File: config.mk
export PLATFORM = ihp-sg13g2
export DESIGN_NAME = alu_iter
export DESIGN_NICKNAME = d
export VERILOG_FILES = /design/src/rtl/alu_iter_pkg.sv /design/src/rtl/alu_iter_muldiv.sv /design/src/rtl/alu_iter.sv
export SDC_FILE = /design/constraint.sdc
export NUM_CORES = 1
export LEC_CHECK = 0
export BUFFER_PORTS_ARGS = -buffer_cell sg13g2_buf_1
export CORE_MARGIN = 18
export CORE_UTILIZATION = 65
export DETAILED_ROUTE_END_ITERATION = 12
export HOLD_SLACK_MARGIN = 0.1
export PLACE_DENSITY = 0.92
export SLEW_MARGIN = 20
export SYNTH_ARGS = -nofsm -noshare
export SYNTH_HDL_FRONTEND = slang
export SYNTH_SLANG_ARGS = --single-unit
File: constraint.sdc
create_clock -name clk -period 4.78 [get_ports clk]
set_input_delay 0.717 -clock clk [delete_from_list [all_inputs] [get_ports clk]]
set_output_delay 0.717 -clock clk [all_outputs]
set_load 0.02 [all_outputs]
File: src/rtl/alu_iter_pkg.sv
// alu_iter_pkg: shared definitions for the iterative ALU.
//
// Holds the core's existing `define-style op codes and PSW bit positions
// (guarded so other core files can carry the same block), typed localparam
// mirrors of them, and the controller state type.
//
// No ports (package).

`ifndef ALU_DEFS
`define ALU_DEFS
`define ALU_OP_ADD  4'd0
`define ALU_OP_ADDC 4'd1
`define ALU_OP_SUBB 4'd2
`define ALU_OP_INC  4'd3
`define ALU_OP_DEC  4'd4
`define ALU_OP_MUL  4'd5
`define ALU_OP_DIV  4'd6
`define ALU_OP_ANL  4'd7
`define ALU_OP_ORL  4'd8
`define ALU_OP_XRL  4'd9
`define ALU_OP_CLR  4'd10
`define ALU_OP_CPL  4'd11
`define ALU_OP_MOV  4'd12
`define ALU_OP_SETB 4'd13
`define PSW_CY 7
`define PSW_AC 6
`define PSW_OV 2
`define PSW_P  0
`endif

package alu_iter_pkg;

  localparam logic [3:0] OP_ADD  = `ALU_OP_ADD;
  localparam logic [3:0] OP_ADDC = `ALU_OP_ADDC;
  localparam logic [3:0] OP_SUBB = `ALU_OP_SUBB;
  localparam logic [3:0] OP_INC  = `ALU_OP_INC;
  localparam logic [3:0] OP_DEC  = `ALU_OP_DEC;
  localparam logic [3:0] OP_MUL  = `ALU_OP_MUL;
  localparam logic [3:0] OP_DIV  = `ALU_OP_DIV;
  localparam logic [3:0] OP_ANL  = `ALU_OP_ANL;
  localparam logic [3:0] OP_ORL  = `ALU_OP_ORL;
  localparam logic [3:0] OP_XRL  = `ALU_OP_XRL;
  localparam logic [3:0] OP_CLR  = `ALU_OP_CLR;
  localparam logic [3:0] OP_CPL  = `ALU_OP_CPL;
  localparam logic [3:0] OP_MOV  = `ALU_OP_MOV;
  localparam logic [3:0] OP_SETB = `ALU_OP_SETB;

  localparam int CY_BIT = `PSW_CY;
  localparam int AC_BIT = `PSW_AC;
  localparam int OV_BIT = `PSW_OV;
  localparam int P_BIT  = `PSW_P;

  // ST_FIN is the cycle in which done is high; a new start is accepted there.
  typedef enum logic [1:0] {
    ST_IDLE,
    ST_ITER,
    ST_FIN
  } state_t;

endpackage

File: src/rtl/alu_iter_muldiv.sv
// alu_muldiv_iter: iterative multiply / restoring-divide engine.
//
// Ports:
//   clk, rst_n   clock, asynchronous active-low reset
//   go           load operands and start DATA_W iteration steps
//   mode         0 = MUL (shift-add), 1 = DIV (restoring subtract), sampled on go
//   a_data       multiplicand / dividend
//   b_data       multiplier / divisor (must be non-zero for DIV)
//   fin          high during the last iteration step
//   lo, hi       word values produced by the step taken this cycle; on fin
//                they are the final product {hi,lo} or quotient lo / remainder hi
//
// The outputs are the combinational next-step values so that the
// controller can register the final result on the same edge as the last
// step, giving a DATA_W+1 cycle total latency.

module alu_muldiv_iter
  import alu_iter_pkg::*;
#(
  parameter int DATA_W = 8
) (
  input  logic              clk,
  input  logic              rst_n,
  input  logic              go,
  input  logic              mode,
  input  logic [DATA_W-1:0] a_data,
  input  logic [DATA_W-1:0] b_data,
  output logic              fin,
  output logic [DATA_W-1:0] lo,
  output logic [DATA_W-1:0] hi
);

  localparam int CW = $clog2(DATA_W + 1);

  logic [CW-1:0]     count;
  logic              mode_q;
  logic [DATA_W-1:0] lo_q;
  logic [DATA_W-1:0] hi_q;
  logic [DATA_W-1:0] b_q;

  logic [DATA_W:0] add_sum;
  logic [DATA_W:0] rem_shift;
  logic [DATA_W:0] rem_diff;

  // One step of either algorithm.
  // MUL: conditionally add B into the high word, then shift {carry,hi,lo}
  //      right by one; after DATA_W steps {hi,lo} is the full product.
  // DIV: shift the next dividend bit into the partial remainder and try to
  //      subtract B; the remainder is always < B so the shifted value fits
  //      in DATA_W+1 bits and bit DATA_W of the difference is the sign.
  always_comb begin
    add_sum   = {1'b0, hi_q} + (lo_q[0] ? {1'b0, b_q} : '0);
    rem_shift = {hi_q, lo_q[DATA_W-1]};
    rem_diff  = rem_shift - {1'b0, b_q};
    if (mode_q) begin
      if (!rem_diff[DATA_W]) begin
        hi = rem_diff[DATA_W-1:0];
        lo = {lo_q[DATA_W-2:0], 1'b1};
      end else begin
        hi = rem_shift[DATA_W-1:0];
        lo = {lo_q[DATA_W-2:0], 1'b0};
      end
    end else begin
      hi = add_sum[DATA_W:1];
      lo = {add_sum[0], lo_q[DATA_W-1:1]};
    end
  end

  assign fin = (count == CW'(1));

  // Operand load on go, then one step per cycle while the counter runs.
  always_ff @(posedge clk or negedge rst_n) begin
    if (!rst_n) begin
      count  <= '0;
      mode_q <= 1'b0;
      lo_q   <= '0;
      hi_q   <= '0;
      b_q    <= '0;
    end else if (go) begin
      count  <= CW'(DATA_W);
      mode_q <= mode;
      lo_q   <= a_data;
      hi_q   <= '0;
      b_q    <= b_data;
    end else if (count != '0) begin
      count <= count - CW'(1);
      lo_q  <= lo;
      hi_q  <= hi;
    end
  end

endmodule

File: src/rtl/alu_iter.sv
// alu_iter: registered 8051-style ALU with iterative MUL/DIV.
//
// Ports:
//   clk, rst_n   clock, asynchronous active-low reset
//   start        request, accepted when busy=0 (including the done cycle)
//   alu_op       operation code (see alu_iter_pkg)
//   a_data       operand A (ACC)
//   b_data       operand B
//   psw_in       current PSW, sampled on accept
//   busy         high while a MUL/DIV is iterating
//   done         one-cycle pulse, results valid in the same cycle
//   ans          result / MUL low word / DIV quotient
//   ans_hi       MUL high word / DIV remainder, zero for other ops
//   psw_out      updated PSW (CY, AC, OV, P at fixed bit positions)

module alu_iter
  import alu_iter_pkg::*;
#(
  parameter int DATA_W = 8,
  parameter int PSW_W  = 8
) (
  input  logic              clk,
  input  logic              rst_n,
  input  logic              start,
  input  logic [3:0]        alu_op,
  input  logic [DATA_W-1:0] a_data,
  input  logic [DATA_W-1:0] b_data,
  input  logic [PSW_W-1:0]  psw_in,
  output logic              busy,
  output logic              done,
  output logic [DATA_W-1:0] ans,
  output logic [DATA_W-1:0] ans_hi,
  output logic [PSW_W-1:0]  psw_out
);

  localparam int HB = DATA_W / 2;

  state_t             state;
  logic               is_div_q;
  logic [PSW_W-1:0]   psw_q;

  logic               add_cin;
  logic               sub_cin;
  logic [DATA_W:0]    sum_full;
  logic [DATA_W:0]    diff_full;
  logic [DATA_W-1:0]  sc_ans;
  logic [DATA_W-1:0]  sc_hi;
  logic [PSW_W-1:0]   sc_psw;
  logic               launch_iter;

  logic               md_go;
  logic               md_fin;
  logic [DATA_W-1:0]  md_lo;
  logic [DATA_W-1:0]  md_hi;
  logic [PSW_W-1:0]   md_psw;

  // Single-cycle datapath and flags, computed straight from the inputs so
  // the result can be registered on the accept edge.
  // AC is the carry/borrow into bit HB, recovered as sum ^ a ^ b at that bit.
  always_comb begin
    add_cin   = (alu_op == OP_ADDC) & psw_in[CY_BIT];
    sub_cin   = psw_in[CY_BIT];
    sum_full  = {1'b0, a_data} + {1'b0, b_data} + {{DATA_W{1'b0}}, add_cin};
    diff_full = {1'b0, a_data} - {1'b0, b_data} - {{DATA_W{1'b0}}, sub_cin};
    sc_ans    = a_data;
    sc_hi     = '0;
    sc_psw    = psw_in;
    case (alu_op)
      OP_ADD, OP_ADDC: begin
        sc_ans         = sum_full[DATA_W-1:0];
        sc_psw[CY_BIT] = sum_full[DATA_W];
        sc_psw[AC_BIT] = sum_full[HB] ^ a_data[HB] ^ b_data[HB];
        sc_psw[OV_BIT] = (a_data[DATA_W-1] == b_data[DATA_W-1]) &&
                         (sum_full[DATA_W-1] != a_data[DATA_W-1]);
      end
      OP_SUBB: begin
        sc_ans         = diff_full[DATA_W-1:0];
        sc_psw[CY_BIT] = diff_full[DATA_W];
        sc_psw[AC_BIT] = diff_full[HB] ^ a_data[HB] ^ b_data[HB];
        sc_psw[OV_BIT] = (a_data[DATA_W-1] != b_data[DATA_W-1]) &&
                         (diff_full[DATA_W-1] != a_data[DATA_W-1]);
      end
      OP_INC:  sc_ans = a_data + DATA_W'(1);
      OP_DEC:  sc_ans = a_data - DATA_W'(1);
      OP_MUL:  sc_ans = a_data;
      OP_DIV: begin
        // Only the divide-by-zero case completes here.
        sc_ans         = '1;
        sc_hi          = a_data;
        sc_psw[CY_BIT] = 1'b0;
        sc_psw[OV_BIT] = 1'b1;
      end
      OP_ANL:  sc_ans = a_data & b_data;
      OP_ORL:  sc_ans = a_data | b_data;
      OP_XRL:  sc_ans = a_data ^ b_data;
      OP_CLR:  sc_ans = '0;
      OP_CPL:  sc_ans = ~a_data;
      OP_MOV:  sc_ans = b_data;
      OP_SETB: sc_ans = DATA_W'(1);
      default: sc_ans = a_data;
    endcase
    sc_psw[P_BIT] = ^sc_ans;
  end

  // MUL always iterates; DIV iterates unless the divisor is zero.
  assign launch_iter = (alu_op == OP_MUL) ||
                       ((alu_op == OP_DIV) && (b_data != '0));

  assign md_go = start && (state != ST_ITER) && launch_iter;

  // Flags for a finished MUL/DIV, built on the PSW latched at accept.
  always_comb begin
    md_psw         = psw_q;
    md_psw[CY_BIT] = 1'b0;
    md_psw[OV_BIT] = is_div_q ? 1'b0 : (md_hi != '0);
    md_psw[P_BIT]  = ^md_lo;
  end

  alu_muldiv_iter #(
    .DATA_W (DATA_W)
  ) u_muldiv (
    .clk    (clk),
    .rst_n  (rst_n),
    .go     (md_go),
    .mode   (alu_op == OP_DIV),
    .a_data (a_data),
    .b_data (b_data),
    .fin    (md_fin),
    .lo     (md_lo),
    .hi     (md_hi)
  );

  // Controller. Results are registered on the edge that enters ST_FIN, so
  // done and the outputs appear together; ST_FIN also accepts a new start
  // for back-to-back operation. A start during ST_ITER is dropped.
  always_ff @(posedge clk or negedge rst_n) begin
    if (!rst_n) begin
      state    <= ST_IDLE;
      busy     <= 1'b0;
      done     <= 1'b0;
      ans      <= '0;
      ans_hi   <= '0;
      psw_out  <= '0;
      is_div_q <= 1'b0;
      psw_q    <= '0;
    end else begin
      done <= 1'b0;
      case (state)
        ST_IDLE, ST_FIN: begin
          if (start) begin
            is_div_q <= (alu_op == OP_DIV);
            psw_q    <= psw_in;
            if (launch_iter) begin
              state <= ST_ITER;
              busy  <= 1'b1;
            end else begin
              state   <= ST_FIN;
              done    <= 1'b1;
              ans     <= sc_ans;
              ans_hi  <= sc_hi;
              psw_out <= sc_psw;
            end
          end else begin
            state <= ST_IDLE;
          end
        end
        ST_ITER: begin
          if (md_fin) begin
            state   <= ST_FIN;
            busy    <= 1'b0;
            done    <= 1'b1;
            ans     <= md_lo;
            ans_hi  <= md_hi;
            psw_out <= md_psw;
          end
        end
        default: state <= ST_IDLE;
      endcase
    end
  end

endmodule

### Word level (Yosys, flattened, before mapping)

Cells that the tools add are included.

* add/sub/neg operators: 9
* $mul: 0
* div/mod/pow operators: 0
* magnitude comparators: 0
* equal/unequal tests: 25
* shifts and indexed selects: 0
* muxes and demuxes: 41
* bitwise gates (word level): 9
* reductions and logical operators: 20

Operators with widths (number)
* $mux W8: 18
* $pmux W8 S12: 1
* $pmux W8 S2: 3
* $eq A4 B4 Y1 const B: 6
* $eq A4 B3 Y1 const B: 4
* $reduce_bool A8 Y1: 2
* $reduce_xor A8 Y1: 2
* $add A8 B8 Y9: 1
* $add A8 B9 Y9: 1
* $add A9 B1 Y9: 1
* $sub A8 B8 Y9: 1
* $sub A9 B1 Y9: 1
* $sub A9 B8 Y9: 1
* $add A8 B1 Y8 const B: 1
* $and A8 B8 Y8: 1
* $eq A4 B1 Y1 const B: 2
* $eq A4 B2 Y1 const B: 2
* $mux W1: 8
* $mux W4: 2
* $ne A2 B2 Y1 const B: 4
* $not A8 Y8: 1
* $or A8 B8 Y8: 1
* $reduce_and A4 Y1: 2
* $sub A8 B1 Y8 const B: 1
* 21 further kinds: 37

* bits in registers: 65
* bits in latches: 0
* bits in writable memories: 0
* memory bits (read-only): 0
* word-level logic and storage cells: 117
* memories kept: 0

### Logic depth before layout (Yosys ltp)

Gate-level depths: netlist (run 1).

* depth after elaboration: 9
* mapped depth: 15
* gate-level depth less buffers: 11

### Cells and area by module

Synthesis (run 1) repeated with hierarchy kept, for this count alone.

* cell total of the unflattened synthesis: 858
* area total of the unflattened synthesis: 11068.6 um^2

Modules (own cells, without submodules)
* alu_iter: times used 1, cells each 538, area an instance 6670.6 um^2, sequential area each 1665.6 um^2
* alu_muldiv_iter: times used 1, cells each 320, area an instance 4398.0 um^2, sequential area each 1420.7 um^2

### Worst setup path after synthesis (run 1)

No wires, ideal clock.

* path kind: input port to flip-flop
* from: in alu_op[1]
* to: reg psw_out[0]
* library setup time: 0.121 ns
* arrival: 2.331 ns
* required time: 4.659 ns
* slack: 2.328 ns
* stages: 14
* buffers on the path: 3
* cells stage by stage: buf_8 or3_1 buf_4 a221oi_1 a221oi_1 o21ai_1 a21oi_1 nor4_1 nand3_1 buf_2 or4_1 a21oi_2 nor2_1 nand4_1

* cells in the longest elaborated chain, start to end: 8
* elaborated cells between the ends (all ways): 26
* those cells by class: 1 x add/sub; 14 x eq/ne; 4 x mux; 1 x bitwise; 6 x reduce/logical

Ends and longest elaborated chain
* start, declared: line alu_iter.sv:25 `input logic [3:0] alu_op,`
* $eq A4 B1 Y1: line alu_iter.sv:61, alu_iter.sv:68
* $and A1 B1 Y1: line alu_iter.sv:61 `add_cin = (alu_op == OP_ADDC) & psw_in[CY_BIT];`
* $add A9 B1 Y9: line alu_iter.sv:63 `sum_full = {1'b0, a_data} + {1'b0, b_data} + {{DATA_W{1'b0}}, add_cin};`
* $pmux W8 S12: line alu_iter.sv:68 `case (alu_op)`
* $reduce_xor A8 Y1: line alu_iter.sv:102 `sc_psw[P_BIT] = ^sc_ans;`
* $mux W8: line alu_iter.sv:153 `if (launch_iter) begin`
* $mux W8: line alu_iter.sv:150 `if (start) begin`
* $pmux W8 S2: line alu_iter.sv:148 `case (state)`
* end signal, assigned: line alu_iter.sv:161 `psw_out <= sc_psw;`
* end signal, assigned: line alu_iter.sv:174 `psw_out <= md_psw;`
* end, declared: line alu_iter.sv:33 `output logic [PSW_W-1:0] psw_out`

Parallel ways exist; a longest one is shown, timed or not. The select of a mux whose other input is x is not followed.
A chain may end at the register's enable or synchronous reset.

### Worst setup path in the final report (run 1)

Same ends and word-level chain as after synthesis.

==> results of run 1 <==
worst max-delay path: stages:
cell,delay [ns]
buf_1,0.12
buf_1,0.17
or3_1,0.22
a221oi_1,0.22
a221oi_1,0.20
o21ai_1,0.25
a21oi_1,0.11
nor4_1,0.17
nand3_1,0.38
or4_1,0.30
a21oi_2,0.08
nor2_1,0.05
nand4_1,0.05
cell usage after synthesis, types with 24 or more instances:
library cell,number,area [um2]
a21oi_1,67,608
a221oi_1,24,348
buf_1,83,602
dfrbpq_1,63,3090
inv_1,31,169
mux2_1,43,780
nand2_1,92,668
nand2b_1,29,263
nand3_1,43,390
nor2_1,78,566
nor2b_1,26,236
nor3_1,33,299
o21ai_1,106,962
xnor2_1,32,464
sequential cells by signal, indices dropped and copies added, names as in the netlist, 2 cells and up:
| name | flops |
|---|---|
| psw_out | 8 |
| ans_hi | 8 |
| u_muldiv.count | 4 |
| u_muldiv.b_q | 8 |
| state | 2 |
| u_muldiv.lo_q | 8 |
| u_muldiv.hi_q | 8 |
| ans | 8 |
| psw_q | 5 |
where the power goes:
part / switching, mW / internal [mW] / total, mW
Combinational: 0.659 / 0.501 / 1.16
Sequential: 0.102 / 0.940 / 1.04
Clock: 0.142 / 0.252 / 0.394
Total: 0.903 / 1.69 / 2.60
worst max path at each step:
| stage | startpoint | to | slack (ns) | cells past startpoint |
|---|---|---|---|---|
| 3_5_place_dp | alu_op[1] | psw_out[0]$_DFFE_PN0P_ | 1.69 | 13 |
| 6_report | alu_op[1] | psw_out[0]$_DFFE_PN0P_ | 1.94 | 13 |
| 2_1_floorplan | alu_op[1] | psw_out[0]$_DFFE_PN0P_ | 2.33 | 14 |
| 3_3_place_gp | alu_op[1] | psw_out[0]$_DFFE_PN0P_ | 1.71 | 13 |
| 5_1_grt | b_data[0] | psw_out[0]$_DFFE_PN0P_ | 1.75 | 13 |
| 4_1_cts | alu_op[1] | psw_out[0]$_DFFE_PN0P_ | 2.01 | 13 |
cell type report:
| type | count | area (um2) |
|---|---|---|
| fillers | 861 | 5300 |
| clock inverters | 1 | 5.44 |
| multi-input cells | 740 | 7560 |
| repair buffers | 147 | 1070 |
| clock buffers | 17 | 392 |
| flip-flops and latches | 63 | 3090 |
| inverters | 32 | 176 |
stage by stage:
stage	setup WS, ns	area (um2)
floorplan	2.33	11600
global placement	1.71	11900
detailed placement	1.69	11900
CTS	2.01	12300
global route	1.75	12300
finish	1.94	12300
cells by family after synthesis:
| kind of cell | share of synthesized area, % |
|---|---|
| XOR/XNOR | 5.63 |
| multiplexers | 6.72 |
| flip-flops | 26.6 |
| AND/OR/NAND/NOR | 32.5 |
| buffers and inverters | 8.25 |
| AO/OA/AOI/OAI | 20.3 |
metal layers:
metal | routed length (um) | part of all wire, % | up-vias
Metal1 | - | - | 3456
Metal2 | 12100 | 47 | 3169
Metal3 | 10900 | 42 | 476
Metal4 | 2660 | 10 | 9
Metal5 | 37 | 0.14 | -
==> results.md, run 1 <==
* Status: finished, violations left
* Failing checks: fanout limit
* Final setup vio count at 0
* GPL Wtd Cong at 0.505
* PwrDens at 211 nW/um2
* DR iter-0 viols at 642
* Row count at 35
* Synthesized area at 11600 um2
* H-tree depth at 4
* Max Freq at 352 MHz
* CTS Root Cell: buf_4
* Post-CTS sizing at 0
* Final TNS setup at 0 ns
* Ratio of cells with drive above 1 in the final layout at 2.40%
* Max cap viols at 0
* Total power at 2.60 mW
* Tcrit/Tclk final at 59.5%
* Grt Metal3 use at 17.9%
* GRT overflow at 0
* Remaining DRCs at 0
* Cell count after placement at 982
* Cell count after synthesis at 934
* Critical Path RT at 4.99 ns
* Pins over their fanout limit at 1
* Drt first pass iters at 5
* Starting Density at 66.0%
* Post-cts hold buffer count at 0
* Yosys reg bits at 63
* Critical Path Fanout Max at 8
* Synth unique cells at 34
* Die X at 170 um
* Metal4 GRT Util at 0.652%
* Reg2Reg Capture Point: psw_out[2]$_DFFE_PN0P_
* CTS tree: done
* Global-route wire length before repair at 41.4 mm
* Util after Layout at 69.9%
* R2R setup slack at 2.54 ns
* Commonest cells after routing, fill and taps aside: buf_1 (147), o21ai_1 (106), nand2_1 (92)
* Area growth, synth to finish at 5.88%
* Clock period minus worst slack at 2.84 ns
* Crit Path Category: in2reg
* Worst EP arrival at 3.05 ns
* Hold Slack at 0.279 ns
* Tot GR Track Use at 12.2%
* Sequential area share after synthesis at 26.6%
* Worst R2R Path Depth at 11
* Layer with the highest usage: Metal2
* Crit path launch type: input port
* Pin count of the biggest net entering global routing at 17
* Crit end category: flip-flop
* Unrepaired setup endpoints after global routing: no
* CTS Buf Count at 17
* CTS sink cnt at 63
* I/O Buffers at 55
* Dominant synthesized flop cell: dfrbpq_1
* Max IR drop VDD at 6720 uV
* Worst-margin pin slew at 0.468 ns
* Most common cell after layout, fill and taps aside: buf_1
* Vias in the first global route at 6561
* Post-Synthesis Net Count at 965
* Worst-skew pair later-pin latency at 0.33 ns
* Clock Tree Buf Depth at 2
* Worst hold path type: reg2reg
* Core box area at 17600 um2
* Grt Metal2 use at 31.8%
* Routed vias at 7110
* Initial antenna violation count at 0
* Syn_area_per_cell at 12.4 um2
* Die Y at 170 um
* Slew headroom at 81.3%
* HP Start: psw_out[3]$_DFFE_PN0P_
* DR WL/cell at 25.7 um
* Final hold violation count at 0
* Launching point of the worst reg2reg path: u_muldiv.b_q[0]$_DFFE_PN0P_
* Hold endpoint: psw_out[3]$_DFFE_PN0P_
* HPWL Detailed at 20.3 mm
* LEAKAGE at 397 nW
* Tapcells at 0
* Synth warn at 1
* Finished Layout Cells at 1000
* Layout Nets at 1032
* Vias/cell at 7.11
* Max Clock Skew at 0.00590 ns
* IO Count at 57
* Hold depth at 2
* Fin. max-slew vios at 0
* Post-CTS Setup Inserts at 0
* Inserted Diodes at 0
* Die area at 28800 um2
* Clock transition at path regs at 0.03 ns
* Final ANT Viol Nets at 0
* Post-Route WL at 25.7 mm
Note: power is estimated with default switching activity, not from simulation.
==> run 2, diff against run 1 <==
CORE_UTILIZATION = 57   (was 65)
PLACE_DENSITY = 0.86   (was 0.92)
clock period = 2.4 ns   (was 4.78 ns; I/O delays follow)
==> results.md, run 2 (synthesis gave the netlist of run 1 again) <==
* Clock Tree Buf Depth at 2 (unchanged)
* GRT overflow at 0 (unchanged)
* Fin. max-slew vios at 0 (unchanged)
* Worst hold path type: in2reg (was reg2reg)
* Worst-skew pair later-pin latency at 0.29 ns (was 0.33 ns)
* Area growth, synth to finish at 11.8% (was 5.88%)
* Worst setup startpoint: u_muldiv.b_q[1]$_DFFE_PN0P_ (was alu_op[1])
* CTS tree: done (unchanged)
* Clock period minus worst slack at 2.19 ns
* Most common cell after layout, fill and taps aside: buf_1 (unchanged)
* H-tree depth at 4 (unchanged)
* Vias in the first global route at 6919 (was 6561)
* Pins over their fanout limit at 1 (unchanged)
* Status: finished, violations left (unchanged)
* Starting Density at 58.4% (was 66.0%)
* I/O Buffers at 55 (unchanged)
* Layout Nets at 1072 (was 1032)
* Die area at 31900 um2 (was 28800 um2)
* CTS Root Cell: buf_8 (was buf_4)
* Ratio of cells with drive above 1 in the final layout at 3.37% (was 2.40%)
* Row count at 37 (was 35)
* DR WL/cell at 27.3 um (was 25.7 um)
* Crit Path Category: reg2reg (was in2reg)
* IO Count at 57 (unchanged)
* Commonest cells after routing, fill and taps aside: buf_1 (176), o21ai_1 (106), nand2_1 (92) (was buf_1 (147), o21ai_1 (106), nand2_1 (92))
* Vias/cell at 7.05 (was 7.11)
* Crit path launch type: flip-flop (was input port)
* CP Capture Point: psw_out[2]$_DFFE_PN0P_ (was psw_out[0]$_DFFE_PN0P_)
* LEAKAGE at 511 nW (was 397 nW)
* GPL Wtd Cong at 0.510 (was 0.505)
* Worst R2R Path Depth at 12 (was 11)
* Metal3 Routed Length at 11.8 mm (was 10.9 mm)
* Tapcells at 0 (unchanged)
* Max Clock Skew at 0.00483 ns (was 0.00590 ns)
* Core box area at 19900 um2 (was 17600 um2)
* Die X at 179 um (was 170 um)
* PwrDens at 452 nW/um2 (was 211 nW/um2)
* Unrepaired setup endpoints after global routing: no (unchanged)
* Max Freq at 457 MHz
* Final hold violation count at 0 (unchanged)
* Inserted Diodes at 0 (unchanged)
* Max IR drop VDD at 8390 uV (was 6720 uV)
* Launching point of the worst reg2reg path: u_muldiv.b_q[1]$_DFFE_PN0P_ (was u_muldiv.b_q[0]$_DFFE_PN0P_)
* Routed vias at 7334 (was 7110)
* Post-cts hold buffer count at 0 (unchanged)
* Drt first pass iters at 4 (was 5)
* Final TNS setup at 0 ns (unchanged)
* Worst-margin pin slew at 0.360 ns (was 0.468 ns)
* Clock transition at path regs at 0.03 ns (about the same)
* Remaining DRCs at 0 (unchanged)
* Slew headroom at 85.6% (was 81.3%)
* Die Y at 179 um (was 170 um)
* R2R setup slack at 0.21 ns (was 2.54 ns)
* HPWL Detailed at 21.3 mm (was 20.3 mm)
* Reg2Reg Capture Point: psw_out[2]$_DFFE_PN0P_ (unchanged)
* Post-CTS sizing at 0 (unchanged)
* Global-route wire length before repair at 45.0 mm (was 41.4 mm)
* Critical Path Fanout Max at 7 (was 8)
* Metal2 WL at 14.0 mm (was 12.1 mm)
* Failing checks: fanout limit (unchanged)
* Worst EP arrival at 2.36 ns (was 3.05 ns)
* Total power at 5.86 mW (was 2.60 mW)
* Post-Route WL at 28.4 mm (was 25.7 mm)
* CTS sink cnt at 63 (unchanged)
* Tot GR Track Use at 12.1% (was 12.2%)
* Crit end category: flip-flop (unchanged)
* Tcrit/Tclk final at 91.2%
* Final ANT Viol Nets at 0 (unchanged)
* Max cap viols at 0 (unchanged)
* CTS Buf Count at 17 (unchanged)
* Metal4 routed WL at 2.53 mm (was 2.66 mm)
* Final setup vio count at 0 (unchanged)
* Pin count of the biggest net entering global routing at 17 (unchanged)
* DR iter-0 viols at 710 (was 642)
* Critical Path RT at 2.57 ns (was 4.99 ns)
* Initial antenna violation count at 0 (unchanged)
* Post-CTS Setup Inserts at 0 (unchanged)
run 2: cell types whose count changed in the layout (fill, tap and decap cells not counted):
cell / change
buf_1: +29
buf_16: +16
buf_2: +9
buf_8: -14
run 2: metrics by stage:
step	cell area (um2)	hold WS, ns	cells	utilization (%)	setup WS (ns)
after floorplan	11600	0.295	934	-	0.305
after global placement	12200	0.270	1022	61.5	0.0392
after detailed placement	12200	0.275	1022	61.5	-0.00502
after CTS	13000	0.273	1040	65.3	0.249
after global routing	13000	0.262	1040	65.3	0.0601
final	13000	0.283	1040	65.3	0.211
run 2: per-layer routing:
layer	share of wire, %	track usage [%]
Metal2	49	31.9
Metal3	42	17.6
Metal4	8.9	0.723
Metal5	0.13	0
run 2: worst max-delay path: stages (launching register included):
cell	delay, ns
dfrbpq_1	0.23
nor2b_1	0.10
o21ai_1	0.13
a221oi_1	0.12
o21ai_1	0.26
mux2_1	0.28
nor2_1	0.17
mux2_1	0.23
a22oi_1	0.09
nand3_1	0.11
nor4_1	0.16
buf_1	0.12
o21ai_1	0.07
run 2: how the worst min path moves through the flow:
stage                     depth (start not counted)                     startpoint                       endpoint  slack [ns]
final                                             2                      psw_in[6]           psw_q[6]$_DFFE_PN0P_        0.28
after global routing                              2                      psw_in[1]           psw_q[1]$_DFFE_PN0P_        0.26
after CTS                                         2                      psw_in[1]           psw_q[1]$_DFFE_PN0P_        0.27
after detailed placement                          2          ans_hi[6]$_DFFE_PN0P_          ans_hi[6]$_DFFE_PN0P_        0.28
after global placement                            2         psw_out[4]$_DFFE_PN0P_         psw_out[4]$_DFFE_PN0P_        0.27
after floorplan                                   1  u_muldiv.count[0]$_DFFE_PN0P_  u_muldiv.count[0]$_DFFE_PN0P_        0.29
run 2: report_power, final:
group	switching, mW	internal (mW)
registers	0.212	1.87
logic	1.37	1.02
clock network	0.396	0.996
total	1.97	3.89
run 2: cell type report:
class | count | area [um2]
Timing Repair Buffer | 187 | 1400
Multi-Input combinational cell | 740 | 7560
Clock buffer | 17 | 749
Inverter | 32 | 176
Sequential cell | 63 | 3090
Clock inverter | 1 | 5.44
Fill cell | 991 | 6890
==> run 3, diff against run 2 <==
CORE_UTILIZATION = 56   (was 57)
PLACE_DENSITY = 0.85   (was 0.86)
SYNTH_HIERARCHICAL = 1   (was default)
==> results.md, run 3 <==
* Most common cell in the netlist: o21ai_1 (unchanged)
* Clock Tree Buf Depth at 2 (unchanged)
* Worst path cell trace: a221oi_1, or3_1, nand3_1, a221oi_1, buf_2, a21o_1, and3_1, xnor2_1, a221oi_1, inv_1, nor4_1, a21oi_1, o21ai_1, o21ai_1 (was nor2b_1, o21ai_1, a221oi_1, o21ai_1, mux2_1, nor2_1, mux2_1, a22oi_1, nand3_1, nor4_1, buf_1, o21ai_1)
* Area growth, synth to finish at 9.88% (was 11.8%)
* I/O Buffers at 55 (unchanged)
* Vias in the first global route at 6144 (was 6919)
* Most common cell after layout, fill and taps aside: buf_1 (unchanged)
* Yosys reg bits at 63 (unchanged)
* DP Area at 11300 um2 (was 12200 um2)
* IO Count at 57 (unchanged)
* Cell mode on critical path: a221oi_1 (was o21ai_1)
* Routed vias at 6559 (was 7334)
* Synthesized area at 11100 um2 (was 11600 um2)
* Number of fill cells at 1001 (was 991)
* Failing checks: fanout limit (unchanged)
* Crit end category: flip-flop (unchanged)
* Peak per-stage delay on the critical path at 0.24 ns (was 0.28 ns)
* Synth unique cells at 40 (was 34)
* Syn_area_per_cell at 12.9 um2 (was 12.4 um2)
* DR WL/cell at 25.8 um (was 27.3 um)
* Final hold violation count at 0 (unchanged)
* Final Cell Area at 12200 um2 (was 13000 um2)
* Final TNS setup at 0 ns (unchanged)
* Core box area at 19100 um2 (was 19900 um2)
* Final ANT Viol Nets at 0 (unchanged)
* Buf/Inv on CP at 2 (was 1)
* Commonest cells after routing, fill and taps aside: buf_1 (166), o21ai_1 (116), nand2_1 (95) (was buf_1 (176), o21ai_1 (106), nand2_1 (92))
* Slowest CP cell: dfrbpq_1 (was mux2_1)
* Pins over their fanout limit at 1 (unchanged)
* Starting Density at 58.0% (was 58.4%)
* Power share of the clock group at 23.2% (was 23.8%)
* Pin count of the biggest net entering global routing at 17 (unchanged)
* Die area at 31200 um2 (was 31900 um2)
* Unrepaired setup endpoints after global routing: no (unchanged)
* Die X at 177 um (was 179 um)
* Post-synth top area cell: dfrbpq_1 (unchanged)
* Layout Nets at 1003 (was 1072)
* Post-Route WL at 25.0 mm (was 28.4 mm)
* Reg power frac at 35.4% (was 35.6%)
* Crit path launch type: flip-flop (unchanged)
* Max Clock Skew at 0.00685 ns (was 0.00483 ns)
* Worst-margin pin slew at 0.339 ns (was 0.360 ns)
* Crit-path leading delay family: compound AO/OA/AOI/OAI gates (unchanged)
* Status: finished, violations left (unchanged)
* HPWL Detailed at 19.5 mm (was 21.3 mm)
* CTS sink cnt at 63 (unchanged)
* Global-route wire length before repair at 39.7 mm (was 45.0 mm)
* Dominant synthesized flop cell: dfrbpq_1 (unchanged)
* Switching Share at 33.7% (about the same)
* Max IR drop VDD at 9410 uV (was 8390 uV)
* Cell count after synthesis at 858 (was 934)
* CTS tree: done (unchanged)
* Inserted Diodes at 0 (unchanged)
* Initial antenna violation count at 0 (unchanged)
* DR iter-0 viols at 457 (was 710)
* Synth cell count leaders: o21ai_1 (116), nand2_1 (95), nor2_1 (68) (was o21ai_1 (106), nand2_1 (92), buf_1 (83))
* Tapcells at 0 (unchanged)
* Tcrit/Tclk final at 91.4% (was 91.2%)
* Row count at 36 (was 37)
* Cell-internal power at 3.91 mW (was 3.89 mW)
* H-tree depth at 4 (unchanged)
* GPL Wtd Cong at 0.472 (was 0.510)
* Remaining DRCs at 0 (unchanged)
* Fin. max-slew vios at 0 (unchanged)
* Combinational Power Share at 41.4% (was 40.7%)
* Crit Path Category: reg2reg (unchanged)
* Post-Synthesis Net Count at 889 (was 965)
* Hold Slack at 0.281 ns (was 0.283 ns)
* Max cap viols at 0 (unchanged)
* Ratio of cells with drive above 1 in the final layout at 4.12% (was 3.37%)
* Worst-skew pair later-pin latency at 0.29 ns (about the same)
* Post-cts hold buffer count at 0 (unchanged)
* Synth warn at 4 (was 1)
* PwrDens at 485 nW/um2 (was 452 nW/um2)
* Clock transition at path regs at 0.03 ns (about the same)
* Vias/cell at 6.75 (was 7.05)
* Critical Path Fanout Max at 8 (was 7)
* LEAKAGE at 502 nW (was 511 nW)
* GRT overflow at 0 (unchanged)
* Share of the synthesized area in the top cell type at 27.9% (was 26.6%)
* Worst EP arrival at 2.36 ns (about the same)
* Drt first pass iters at 4 (unchanged)
* CTS Buf Count at 17 (unchanged)
* Critical Path RT at 2.56 ns (was 2.57 ns)
* Max Freq at 456 MHz (was 457 MHz)
* Sw Pwr at 1.99 mW (was 1.97 mW)
* Sequential area share after synthesis at 27.9% (was 26.6%)
* Final setup vio count at 0 (unchanged)
* Tot GR Track Use at 10.9% (was 12.1%)
* Total power at 5.89 mW (was 5.86 mW)
* Die Y at 177 um (was 179 um)
* CTS Root Cell: buf_8 (unchanged)
* Clock period minus worst slack at 2.19 ns (about the same)
* Slew headroom at 86.5% (was 85.6%)
* Worst hold path type: in2reg (unchanged)
* Largest cells by area after synthesis: dfrbpq_1 (28%), o21ai_1 (9.5%), nand2_1 (6.2%) (was dfrbpq_1 (27%), o21ai_1 (8.3%), mux2_1 (6.7%))
-- run 3: changes by cell type in the layout (fill, tap and decap cells not counted), sizes merged, moves of 8 or more --
cell,delta
nand3,-19
mux2,-16
nor3,-14
buf,-13
and2,+10
o21ai,+10
nor2,-8
-- run 3: worst reg2reg max path, stage delays in order, from the launching register on --
cell and delay [ns]:
dfrbpq_1 0.24, a221oi_1 0.21, or3_1 0.16, nand3_1 0.09, a221oi_1 0.17, buf_2 0.14
a21o_1 0.08, and3_1 0.11, xnor2_1 0.06, a221oi_1 0.23, inv_1 0.11, nor4_1 0.17
a21oi_1 0.11, o21ai_1 0.11, o21ai_1 0.07
-- run 3: through the flow --
stage,std cells,worst slack (ns),utilization (%)
floorplan,858,0.369,-
global route,971,0.0104,63.8
global placement,946,0.116,59.4
finish,971,0.205,63.8
CTS,964,0.112,63.3
detailed placement,946,0.0704,59.4
-- run 3: power groups by stage --
| stage | logic (mW) | registers (mW) | clock network (mW) |
|---|---|---|---|
| 2_1_floorplan | 1.89 | 2.07 | 0 |
| 3_3_place_gp | 2.24 | 2.08 | 0 |
| 3_5_place_dp | 2.30 | 2.09 | 0 |
| 4_1_cts | 2.34 | 2.08 | 1.38 |
| 5_1_grt | 2.69 | 2.12 | 1.42 |
| 6_report | 2.44 | 2.09 | 1.37 |
-- run 3: final cells by class --
type	instances	area, um2	share of cell area (%)
multi-input cells	686	6870	56.5
clock inverters	1	5.44	0.0447
flip-flops and latches	63	3090	25.4
clock buffers	17	749	6.16
repair buffers	174	1280	10.5
inverters	30	165	1.36
-- run 3: timing repair --
action / in CTS / in global routing
setup buffers: 0 / 7
setup endpoints to repair: 0 / 2
hold endpoints to repair: 0 / 0
resized for setup: 0 / 5
-- run 3: cells by family after synthesis --
family | Yosys count | synth area share [%]
XOR/XNOR | 51 | 6.69
buffers and inverters | 109 | 10.2
AO/OA/AOI/OAI | 248 | 22.4
AND/OR/NAND/NOR | 360 | 28.4
multiplexers | 27 | 4.44
flip-flops | 63 | 27.9
-- run 3: path summary, 6_finish.rpt --
| kind | startpoint | end | slack [ns] | depth (start not counted) |
|---|---|---|---|---|
| worst max-delay path | u_muldiv/b_q[0]$_DFFE_PN0P_ | psw_out[2]$_DFFE_PN0P_ | 0.21 | 14 |
| min in group asynchronous | rst_n | u_muldiv/b_q[5]$_DFFE_PN0P_ | 0.43 | 1 |
| max in group asynchronous | rst_n | ans_hi[4]$_DFFE_PN0P_ | 1.46 | 3 |
| worst max register to register | u_muldiv/b_q[0]$_DFFE_PN0P_ | psw_out[2]$_DFFE_PN0P_ | 0.21 | 14 |
| worst min-delay path | b_data[3] | u_muldiv/b_q[3]$_DFFE_PN0P_ | 0.28 | 3 |
| worst min register to register | ans_hi[1]$_DFFE_PN0P_ | ans_hi[1]$_DFFE_PN0P_ | 0.28 | 2 |
-- run 3: per-layer routing --
layer   routed length [um]  global-route usage, %  up-vias
Metal3               10500                   15.6      306
Metal1                   -                      -     3255
Metal4                1840                  0.552        2
Metal5                  16                      0        -
Metal2               12600                   29.2     2996
